File: config.mk
export PLATFORM = asap7
export DESIGN_NAME = dmem_arbiter
export DESIGN_NICKNAME = d
export VERILOG_FILES = /design/src/rtl/dmem_arbiter.sv
export SDC_FILE = /design/constraint.sdc
export NUM_CORES = 1
export LEC_CHECK = 0
export ABC_AREA = 1
export ABC_CLOCK_PERIOD_IN_PS = 240
export BUFFER_PORTS_ARGS = -buffer_cell BUFx2_ASAP7_75t_R
export CAP_MARGIN = 20
export CORE_MARGIN = 2
export CORE_UTILIZATION = 38
export CORNER = TC
export DETAILED_ROUTE_END_ITERATION = 6
export PLACE_DENSITY = 0.8
export SLEW_MARGIN = 20
export SYNTH_ARGS = -nofsm -noshare
export SYNTH_HDL_FRONTEND = slang
export SYNTH_SLANG_ARGS = --single-unit
File: constraint.sdc
# times in ps, capacitances in fF
create_clock -name clk -period 240 [get_ports clk]
set_input_delay 12 -clock clk [delete_from_list [all_inputs] [get_ports clk]]
set_output_delay 12 -clock clk [all_outputs]
set_load 10 [all_outputs]
File: src/rtl/dmem_arbiter.sv
// Arbitrates the single-port data memory between the CPU MEM stage and the accelerator master.
// CPU has fixed priority; the accelerator gets a starvation escape and locked bursts.
module dmem_arbiter #(
    parameter int ADDR_W       = 32,
    parameter int DATA_W       = 32,
    parameter int STARVE_LIMIT = 8,
    parameter int MAX_BURST    = 4
) (
    input  logic              clk,
    input  logic              rst,
    input  logic              cpu_rd,
    input  logic              cpu_wr,
    input  logic [ADDR_W-1:0] cpu_addr,
    input  logic [DATA_W-1:0] cpu_wdata,
    output logic              cpu_stall,
    output logic [DATA_W-1:0] cpu_rdata,
    output logic              cpu_rvalid,
    input  logic              acc_req,
    input  logic              acc_we,
    input  logic              acc_lock,
    input  logic [ADDR_W-1:0] acc_addr,
    input  logic [DATA_W-1:0] acc_wdata,
    output logic              acc_gnt,
    output logic [DATA_W-1:0] acc_rdata,
    output logic              acc_rvalid,
    output logic              mem_en,
    output logic              mem_we,
    output logic [ADDR_W-1:0] mem_addr,
    output logic [DATA_W-1:0] mem_wdata,
    input  logic [DATA_W-1:0] mem_rdata
);
    typedef enum logic {ARB, BURST} state_t;
    typedef enum logic [1:0] {TAG_NONE, TAG_CPU, TAG_ACC} tag_t;

    localparam logic [7:0] STARVE_MAX = 8'(STARVE_LIMIT);
    localparam logic [4:0] BURST_MAX  = 5'(MAX_BURST);

    state_t     state;
    tag_t       rdTag;
    logic [7:0] starveCnt;
    logic [4:0] beatCnt;
    logic       cpuReq, cpuGrant, accGrant, burstGo;

    always_comb begin
        cpuReq   = cpu_rd | cpu_wr;
        burstGo  = (state == BURST) & acc_req & acc_lock & (beatCnt < BURST_MAX);
        accGrant = 1'b0;
        cpuGrant = 1'b0;
        // A burst that ends without a locked request falls straight back to normal arbitration.
        if (!rst) begin
            if (burstGo)
                accGrant = 1'b1;
            else if (acc_req && (!cpuReq || starveCnt == STARVE_MAX))
                accGrant = 1'b1;
            else
                cpuGrant = cpuReq;
        end
    end

    always_comb begin
        mem_en    = accGrant | cpuGrant;
        mem_we    = 1'b0;
        mem_addr  = '0;
        mem_wdata = '0;
        if (accGrant) begin
            mem_we    = acc_we;
            mem_addr  = acc_addr;
            mem_wdata = acc_wdata;
        end else if (cpuGrant) begin
            mem_we    = cpu_wr;
            mem_addr  = cpu_addr;
            mem_wdata = cpu_wdata;
        end
    end

    assign cpu_stall  = cpuReq & ~cpuGrant & ~rst;
    assign acc_gnt    = accGrant;
    assign cpu_rvalid = (rdTag == TAG_CPU);
    assign acc_rvalid = (rdTag == TAG_ACC);
    assign cpu_rdata  = cpu_rvalid ? mem_rdata : '0;
    assign acc_rdata  = acc_rvalid ? mem_rdata : '0;

    always_ff @(posedge clk or posedge rst) begin
        if (rst) begin
            state     <= ARB;
            rdTag     <= TAG_NONE;
            starveCnt <= '0;
            beatCnt   <= '0;
        end else begin
            if (!acc_req || accGrant)
                starveCnt <= '0;
            else if (starveCnt < STARVE_MAX)
                starveCnt <= starveCnt + 8'd1;

            if (burstGo) begin
                // The beat reaching MAX_BURST is the last locked one.
                if (beatCnt + 5'd1 == BURST_MAX) begin
                    state   <= ARB;
                    beatCnt <= '0;
                end else begin
                    beatCnt <= beatCnt + 5'd1;
                end
            end else if (accGrant && acc_lock && MAX_BURST > 1) begin
                state   <= BURST;
                beatCnt <= 5'd1;
            end else begin
                state   <= ARB;
                beatCnt <= '0;
            end

            if (cpuGrant && !cpu_wr)
                rdTag <= TAG_CPU;
            else if (accGrant && !acc_we)
                rdTag <= TAG_ACC;
            else
                rdTag <= TAG_NONE;
        end
    end
endmodule

==> Word level (Yosys, flattened, before mapping) <==
Index checks and enable logic that the tools add are counted.
{ "classes": {"n_addsub": 2, "magnitude_cmp": 2, "eq_ne": 5, "muxes": 24, "bitwise_logic": 9, "reduce_logical": 11} }
{ "op_table": {"columns": ["op", "count"], "rows": [
  ["32-bit two-way mux", 6],
  ["8-bit two-way mux", 2],
  ["1-bit two-way mux", 12],
  ["5-bit two-way mux", 2],
  ["8-bit by 1-bit adder with 8-bit output (second input constant)", 1],
  ["8-bit by 4-bit == test with 1-bit output (second input constant)", 1],
  ["8-bit by 4-bit < comparator with 1-bit output (second input constant)", 1],
  ["5-bit by 1-bit adder with 5-bit output (second input constant)", 1],
  ["1-bit AND", 5],
  ["5-bit by 3-bit == test with 1-bit output (second input constant)", 1],
  ["5-bit by 3-bit < comparator with 1-bit output (second input constant)", 1],
  ["1-bit logical AND", 4],
  ["1-bit zero test", 4],
  ["2-bit two-way mux", 2],
  ["2-bit by 1-bit == test with 1-bit output (second input constant)", 1],
  ["2-bit == test (second input constant)", 1],
  ["1-bit logical OR", 2],
  ["2-bit by 1-bit != test with 1-bit output (second input constant)", 1],
  ["1-bit inverter", 2],
  ["1-bit bitwise OR", 2],
  ["2-bit nonzero test", 1]
]} }
{ "totals": {"reg_bits": 16, "out_inout_bits": 134, "wordCells": 57} }

==> Longest topological paths before layout <==
Gate-level depths: netlist (run 1).
{ "depth": {"ltp_word": 10, "ltp_mapped": 10} }

==> Least setup slack after synthesis (run 1) <==
OpenSTA, ideal clock, no wires.
{ "synth_timing": {"kind": "register to output", "start": "reg starveCnt[0]", "end": "out mem_addr[10]", "arrival_time_ps": 291.4, "required_time_ps": 228.0, "path_slack_ps": -63.4, "path_stages_with_launch": 10, "cell_sequence": "DFFASRHQNx1 -> NAND2x1 -> INVx1 -> NAND2x1 -> OAI21x1 -> AOI21x1 -> BUFx3 -> BUFx3 -> NAND3x1 -> NAND2x1"} }
{ "synth_via": {"elab_chain_len": 8, "elab_cells_between_ends": 11, "cone_classes": "eq/ne (1); mux (8); reduce/logical (2)"} }
{ "synth_rtl": {"columns": ["item", "line_no", "rtl"], "rows": [
  ["from (decl)", "40", "logic [7:0] starveCnt;"],
  ["from (signal assigned)", "93", "starveCnt <= starveCnt + 8'd1;"],
  ["8-bit by 4-bit == test with 1-bit output *", "53", "else if (acc_req && (!cpuReq || starveCnt == STARVE_MAX))"],
  ["1-bit logical OR *", "53", null],
  ["1-bit logical AND *", "53", null],
  ["1-bit two-way mux", "53", null],
  ["1-bit two-way mux", "51", "if (burstGo)"],
  ["1-bit two-way mux", "50", "if (!rst) begin"],
  ["32-bit two-way mux", "69", "end else if (cpuGrant) begin"],
  ["32-bit two-way mux *", "65", "if (accGrant) begin"],
  ["to (decl)", "28", "output logic [ADDR_W-1:0] mem_addr,"]
]} }
Mark *: on every way between the ends. The rest lies on a longest branch, timed or not.

==> Final worst setup path (run 1) <==
{ "layout_timing": {"start": "reg starveCnt[0]", "end": "out mem_addr[2]"} }
Same word-level chain as after synthesis.

==> flow_metrics.env, run 1 <==
export IMPL_status="complete, but fails checks"
export IMPL_failed_checks="negative setup slack"
export IMPL_synthSimpleGateAreaFrac_pct=76.8
export IMPL_dr_pass1_iters=3
export IMPL_maxSlewViolCount=0
export IMPL_hold_viol=0
export IMPL_post_route_cell_area_um2=99.6
export IMPL_slew_headroom_pct=64.1
export IMPL_total_leakage_power_nw=112
export IMPL_cap_violations=0
export IMPL_period_share_pct=138
export IMPL_die_y_um=15.0
export IMPL_critical_path_top_delay_family="buffers and inverters"
export IMPL_crit_required_ps=228
export IMPL_grt_setup_unrepaired="true"
export IMPL_synth_area_top_cells="NAND3x1 45%, NAND2x1 15%, AND3x1 13%, DFFASRHQNx1 11%, BUFx2 5.3%"
export IMPL_min_delay_path_class="in -> reg"
export IMPL_synth_xor_area_share_pct=0.701
export IMPL_skew_ps=2.12
export IMPL_crit_top_cell="BUFx6f"
export IMPL_grt_total_usage_pct=10.5
export IMPL_antenna_diode_count=0
export IMPL_placed_cell_area_um2=78.9
export IMPL_wl_per_cell_um=3.02
export IMPL_worst_skew_pair_late_latency_ps=49
export IMPL_cts_sink_count=13
export IMPL_critical_path_endpoint_type="output pin"
export IMPL_detailed_place_hpwl_um=1660
export IMPL_placed_cells=782
export IMPL_grt_pass1_wl_um=3040
export IMPL_critical_path_class="reg -> out"
export IMPL_clk_pin_slew_ps=18
export IMPL_vias=5417
export IMPL_finish_net_count=893
export IMPL_syn_area_per_cell_um2=0.120
export IMPL_finalNonFillerCells=805
export IMPL_synth_comb_area_leader="simple AND/OR/NAND/NOR gates"
export IMPL_synth_most_common_cell="NAND3x1"
export IMPL_cts_buffers_inserted=3
export IMPL_remaining_drc_errors=0
export IMPL_ys_top_cells_by_count="129 x NAND3x1, 77 x NAND2x1, 66 x AND3x1"
export IMPL_hold_slack_ps=3.60
export IMPL_crit_path_top_delay_cell="DFFASRHQNx1"
export IMPL_worstPathBufferInverterCount=4
export IMPL_vdd_ir_drop_max_mv=2.93
export IMPL_p_per_area_nw_per_um2=5670
export IMPL_synth_seq_cells=13
export IMPL_globalplace_congestion=0.570
export IMPL_clock_fmax_ghz=3.01
export IMPL_crit_chain="NAND2x1 -> BUFx3 -> NOR2x1 -> AOI21x1 -> OAI21x1 -> BUFx6f -> BUFx12f -> NAND3x1 -> NAND2x2 -> BUFx6f"
export IMPL_mappedNetlistArea_um2=45.8
export IMPL_dr_first_iter_drc_count=109
export IMPL_timing_critical_path_from_type="register"
export IMPL_place_port_buffers=300
export IMPL_wl_m3_um=1140
export IMPL_grt_pass1_vias=5193
export IMPL_yosys_cell_types_count=16
export IMPL_synth_cells=380
export IMPL_layout_area_overhead_vs_synth_pct=118
export IMPL_post_route_cells_drive_above_1_share_pct=72.6
export IMPL_tritoncts_clock_tree="done"
export IMPL_arithmetic_cell_share_of_the_synthesized_area_counting_full_adders_half_adders_and_majority_gates_pct=0
export IMPL_setup_viol_count_final=87
export IMPL_fp_dieArea_um2=224
export IMPL_sequential_share_of_the_synthesized_area_pct=10.8
export IMPL_cp_slowest_stage_delay_ps=65
export IMPL_root_buffer="BUFx4"
export IMPL_worst_pin_slew_ps=115
export IMPL_grt_overflow_total=0
export IMPL_synth_top_cell_by_area="NAND3x1"
export IMPL_most_common_flop_cell_mapped_by_yosys="DFFASRHQNx1"
export IMPL_yosys_area_top_type_share_pct=45.2
export IMPL_drtAntennaViolNets=0
export IMPL_synth_compound_area_share_pct=3.12
export IMPL_cp_max_fo=10
export IMPL_core_area_um2=118
export IMPL_post_route_worst_setup_slack_ps=-91.9
export IMPL_placement_setup_worst_slack_ps=-47.0
export IMPL_initial_utilization_pct=38.8
export IMPL_cts_path_max_buffers=2
export IMPL_design_portCount=301
export IMPL_cts_htree_levels=1
export IMPL_routed_wl_m4_um=384
export IMPL_timing_critical_path_arrival_ps=320
export IMPL_fp_row_count=40
export IMPL_overall_die_width_um=15.0
export IMPL_wl_m2_um=696
export IMPL_wirelength_um=2430
export IMPL_grt_start_max_net_pins=34
export IMPL_finalWorstPathRequiredPeriod_ps=332
export IMPL_yosysWarningCount=1
export IMPL_vias_per_cell=6.73
export IMPL_synth_async_sr_flop_share_pct=100
metrics by stage:
stage	setup TNS, ps	utilization, %	total power [mW]
final	-6295	84.5	0.564
after global routing	-7268	84.5	0.579
after CTS	-5856	75.0	0.515
after detailed placement	-2866	67.0	0.415
after global placement	-2547	67.0	0.411
after floorplan	-1794	-	0.295
routing by layer:
metal	vias up	GRT usage [%]
M7	-	0
M6	0	0
M5	2	6.11
M4	159	8.64
M3	510	19.1
M2	2839	18.1
M1	1907	-
report_power, final:
| group | switching (mW) | internal (mW) | leakage (nW) |
|---|---|---|---|
| Clock | 0.0220 | 0.0266 | 0.426 |
| Combinational | 0.289 | 0.185 | 110 |
| Sequential | 0.00145 | 0.0399 | 1.89 |
path summary, 6_finish.rpt:
| kind | end | cells after the start | slack, ps | from |
|---|---|---|---|---|
| max | mem_addr[2] | 10 | -92 | starveCnt[0] |
| min | rdTag[0] | 4 | 4 | cpu_wr |
| max reg2reg | starveCnt[5] | 11 | -47 | starveCnt[0] |
| min reg2reg | beatCnt[1] | 1 | 58 | beatCnt[1] |
| max in group asynchronous | rdTag[1] | 3 | 195 | rst |
| min in group asynchronous | starveCnt[1] | 3 | 8 | rst |
kinds of logic (layout without fill, tap and decap cells):
| kind of cell | after synthesis | count (layout) |
|---|---|---|
| simple gates | 294 | 294 |
| buf+inv | 57 | 390 |
| compound gates | 13 | 13 |
| flops | 13 | 13 |
| xor+xnor | 2 | 2 |
| other cells | 1 | 13 |
layout make-up:
type / count / area (um^2)
fillers: 380 / 18.2
well taps: 80 / 2.33
repair buffers: 371 / 40.4
inverters: 15 / 0.758
multi-input cells: 309 / 50.2
flip-flops and latches: 13 / 4.93
tie cells: 13 / 0.569
clock buffers: 4 / 0.379
cell usage in the layout (no fill, tap or decap):
| cell type | n |
|---|---|
| AND2x2 | 2 |
| AND2x4 | 1 |
| AND3x1 | 61 |
| AND3x4 | 5 |
| AO21x1 | 1 |
| AO21x2 | 1 |
| AOI21x1 | 3 |
| BUFx10 | 1 |
| BUFx12f | 16 |
| BUFx16f | 1 |
| BUFx2 | 172 |
| BUFx24 | 1 |
| BUFx3 | 57 |
| BUFx4 | 3 |
| BUFx4f | 9 |
| BUFx6f | 115 |
| DFFASRHQNx1 | 13 |
| INVx1 | 10 |
| INVx2 | 3 |
| INVx3 | 2 |
| NAND2x1 | 11 |
| NAND2x2 | 66 |
| NAND3x1 | 62 |
| NAND3x2 | 67 |
| NOR2x1 | 19 |
| OA21x2 | 2 |
| OAI21x1 | 6 |
| TIEHIx1 | 13 |
| XOR2x2 | 2 |
worst min-delay path: cells and delay by family:
kind / cells / cell delay [ps]
simple gates: 1 / 16
buf+inv: 3 / 40
sequential cells by signal, summed over array words and instances, names as in the netlist:
| name | flops |
|---|---|
| beatCnt | 2 |
| rdTag | 2 |
| starveCnt | 8 |
| state | 1 |
what timing repair did:
action,4_1_cts,5_1_grt
gates resized for setup,274,178
endpoints found under the setup margin,143,144
setup buffers,1,6
hold buffers,3,0
pin swaps,1,20
endpoints found under the hold margin,2,0
gates cloned,0,9
No activity file was read; power rests on OpenSTA's default activity.
==> run 2, diff against run 1 <==
--- a/config.mk
+++ b/config.mk
@@ -5,12 +5,11 @@
 export SDC_FILE = /design/constraint.sdc
 export NUM_CORES = 1
 export LEC_CHECK = 0
-export ABC_AREA = 1
 export ABC_CLOCK_PERIOD_IN_PS = 240
 export BUFFER_PORTS_ARGS = -buffer_cell BUFx2_ASAP7_75t_R
 export CAP_MARGIN = 20
 export CORE_MARGIN = 2
-export CORE_UTILIZATION = 38
+export CORE_UTILIZATION = 30
 export CORNER = TC
 export DETAILED_ROUTE_END_ITERATION = 6
 export PLACE_DENSITY = 0.8
==> run 2 against run 1 <==
The run still ends with negative setup slack unresolved. Clock skew up 1.2 ps. Flip-flop and latch count did not move. Wire length decreased by 22%. Fmax increased by 3.0%. Sequential power fell by 2%. Clock-buffer cell count did not move. Non-clock buffer count down 39. Critical path type unchanged.
==> flow_metrics.env, run 2 <==
export IMPL_status="complete, but fails checks"
export IMPL_failed_checks="negative setup slack"
export IMPL_timing_critical_path_arrival_ps=310
export IMPL_n_fill_cell=372
export IMPL_yosysWarningCount=1
export IMPL_crit_required_ps=228
export IMPL_die_y_um=13.4
export IMPL_vias_per_cell=7.25
export IMPL_cp_max_fo=41
export IMPL_synth_most_common_cell="AND3x1"
export IMPL_total_leakage_power_nw=72.5
export IMPL_ys_top_cells_by_count="79 x AND3x1, 48 x AO32x1, 28 x BUFx2"
export IMPL_skew_ps=3.28
export IMPL_finalNonFillerCells=616
export IMPL_mappedNetlistArea_um2=26.5
export IMPL_hold_viol=0
export IMPL_sequential_share_of_the_synthesized_area_pct=18.6
export IMPL_placed_cell_area_um2=51.0
export IMPL_remaining_drc_errors=0
export IMPL_drtAntennaViolNets=0
export IMPL_cts_path_max_buffers=2
export IMPL_slew_headroom_pct=80.1
export IMPL_place_port_buffers=300
export IMPL_vias=4465
export IMPL_critical_path_endpoint_type="output pin"
export IMPL_wl_per_cell_um=3.06
export IMPL_grt_total_usage_pct=11.5
export IMPL_globalplace_congestion=0.651
export IMPL_most_common_flop_cell_mapped_by_yosys="DFFASRHQNx1"
export IMPL_clock_fmax_ghz=3.10
export IMPL_placed_cells=603
export IMPL_synth_seq_cells=13
export IMPL_grt_pass1_wl_um=2590
export IMPL_total_power_mw=0.390
export IMPL_worst_pin_slew_ps=63.8
export IMPL_post_route_cells_drive_above_1_share_pct=75.4
export IMPL_largestRegisters="starveCnt (8), beatCnt (2), rdTag (2)"
export IMPL_grt_most_used_layer="M3"
export IMPL_yosys_area_top_type_share_pct=26.1
export IMPL_crit_path_top_delay_cell="DFFASRHQNx1"
export IMPL_cap_violations=0
export IMPL_critical_path_class="reg -> out"
export IMPL_globalRoutem3Util_pct=19.8
export IMPL_crit_chain="AND4x2 -> AND5x2 -> NAND2x2 -> BUFx12f -> AO32x2 -> BUFx6f"
export IMPL_detailed_place_hpwl_um=1470
export IMPL_core_area_um2=85.3
export IMPL_p_per_area_nw_per_um2=6490
export IMPL_tritoncts_clock_tree="done"
export IMPL_mostFrequentLayoutCell="BUFx2"
export IMPL_worst_skew_pair_late_latency_ps=42
export IMPL_syn_area_per_cell_um2=0.113
export IMPL_root_buffer="BUFx2"
export IMPL_cp_slowest_stage_delay_ps=62
export IMPL_cts_htree_levels=1
export IMPL_core_occupancy_in_the_finished_layout_pct=70.5
export IMPL_final_cell_mix="178 x BUFx2, 89 x BUFx6f, 77 x AND3x1, 58 x AO32x2, 40 x BUFx3"
export IMPL_synth_async_sr_flop_share_pct=100
export IMPL_post_route_worst_setup_slack_ps=-82.3
export IMPL_layout_area_overhead_vs_synth_pct=127
export IMPL_dr_first_iter_drc_count=163
export IMPL_initial_utilization_pct=31.0
export IMPL_post_route_cell_area_um2=60.1
export IMPL_antenna_diode_count=0
export IMPL_grt_start_max_net_pins=42
export IMPL_min_delay_path_class="in -> reg"
export IMPL_yosys_cell_types_count=27
export IMPL_largest_reg_flops=8
export IMPL_synth_cells=235
export IMPL_clk_pin_slew_ps=25
export IMPL_synth_top_cell_by_area="AND3x1"
export IMPL_worstPathBufferInverterCount=2
export IMPL_synth_area_top_cells="AND3x1 26%, AO32x1 21%, DFFASRHQNx1 19%, AO32x2 8.4%, BUFx2 7.7%"
export IMPL_timing_critical_path_from_type="register"
export IMPL_grt_pass1_vias=4245
export IMPL_period_share_pct=134
export IMPL_critical_path_top_delay_family="simple AND/OR/NAND/NOR gates"
export IMPL_fp_dieArea_um2=179
export IMPL_fp_row_count=34
export IMPL_maxSlewViolCount=0
export IMPL_setup_viol_count_final=69
export IMPL_cts_sink_count=13
export IMPL_wirelength_um=1890
export IMPL_globalRoutem2Util_pct=17.5
export IMPL_finish_net_count=716
export IMPL_overall_die_width_um=13.4
export IMPL_max_flop_register="starveCnt"
export IMPL_finalWorstPathRequiredPeriod_ps=322
export IMPL_use_m4_pct=13.5
export IMPL_grt_overflow_total=0
export IMPL_vdd_ir_drop_max_mv=2.03
export IMPL_dr_pass1_iters=4
export IMPL_grt_setup_unrepaired="true"
export IMPL_cts_buffers_inserted=3
export IMPL_design_portCount=301
## run 2: path summary, 6_finish.rpt
| kind | from | endpoint | slack [ps] | cells after the start |
|---|---|---|---|---|
| min in group asynchronous | rst | starveCnt[0] | 16 | 4 |
| hold reg to reg | starveCnt[5] | starveCnt[5] | 66 | 2 |
| max in group asynchronous | rst | starveCnt[5] | 200 | 4 |
| setup / recovery | starveCnt[6] | mem_addr[29] | -82 | 6 |
| hold / removal | acc_lock | beatCnt[1] | 5 | 3 |
| setup reg to reg | starveCnt[6] | rdTag[1] | -1 | 5 |
## run 2: stage by stage
step | hold WS [ps] | setup WS, ps | TNS, ps
floorplan | 13.6 | -41.3 | -2221
global placement | 33.5 | -39.5 | -2446
detailed placement | 33.7 | -43.1 | -2602
CTS | 0.298 | -78.1 | -5059
global route | 4.17 | -90.8 | -5816
finish | 5.29 | -82.3 | -5214
## run 2: what timing repair did
action | in CTS | in global routing
hold buffers | 4 | 1
pin swaps | 2 | 14
endpoints found under the hold margin | 17 | 1
gates resized for setup | 215 | 118
cloned | 1 | 1
setup endpoints to repair | 133 | 131
setup buffers | 2 | 0
## run 2: final cells by class
type	instances	area, um^2	share of cell area [%]
inverter	14	0.612	1.02
multi-input combinational	172	18.8	31.3
clock buffer	4	0.292	0.485
sequential	13	4.93	8.20
tie	13	0.569	0.947
tap	68	1.98	3.30
timing repair buffer	332	32.9	54.7
## run 2: power breakdown
| group | internal (mW) | switching (mW) |
|---|---|---|
| logic | 0.135 | 0.176 |
| registers | 0.0393 | 0.00128 |
| clock network | 0.0169 | 0.0206 |
## run 2: cells by family after synthesis
logic type	count (synthesis)	synth area share [%]
buffers and inverters	49	13.4
and+or+nand+nor	96	32.7
AOI/OAI and AO/OA	73	33.3
other	1	0.165
DFF	13	18.6
xor gates and xnor gates	3	1.82
## run 2: layer usage
| layer | up-vias | wire (um) |
|---|---|---|
| M1 | 1562 | - |
| M2 | 2160 | 492 |
| M3 | 559 | 763 |
| M4 | 182 | 427 |
| M5 | 2 | 204 |
| M6 | 0 | 0 |
| M7 | - | 0 |
## run 2: tightest hold or removal path: cells and delay by family
family / cells / cell delay, ps
buffers and inverters: 1 / 16
AND/OR/NAND/NOR: 2 / 37
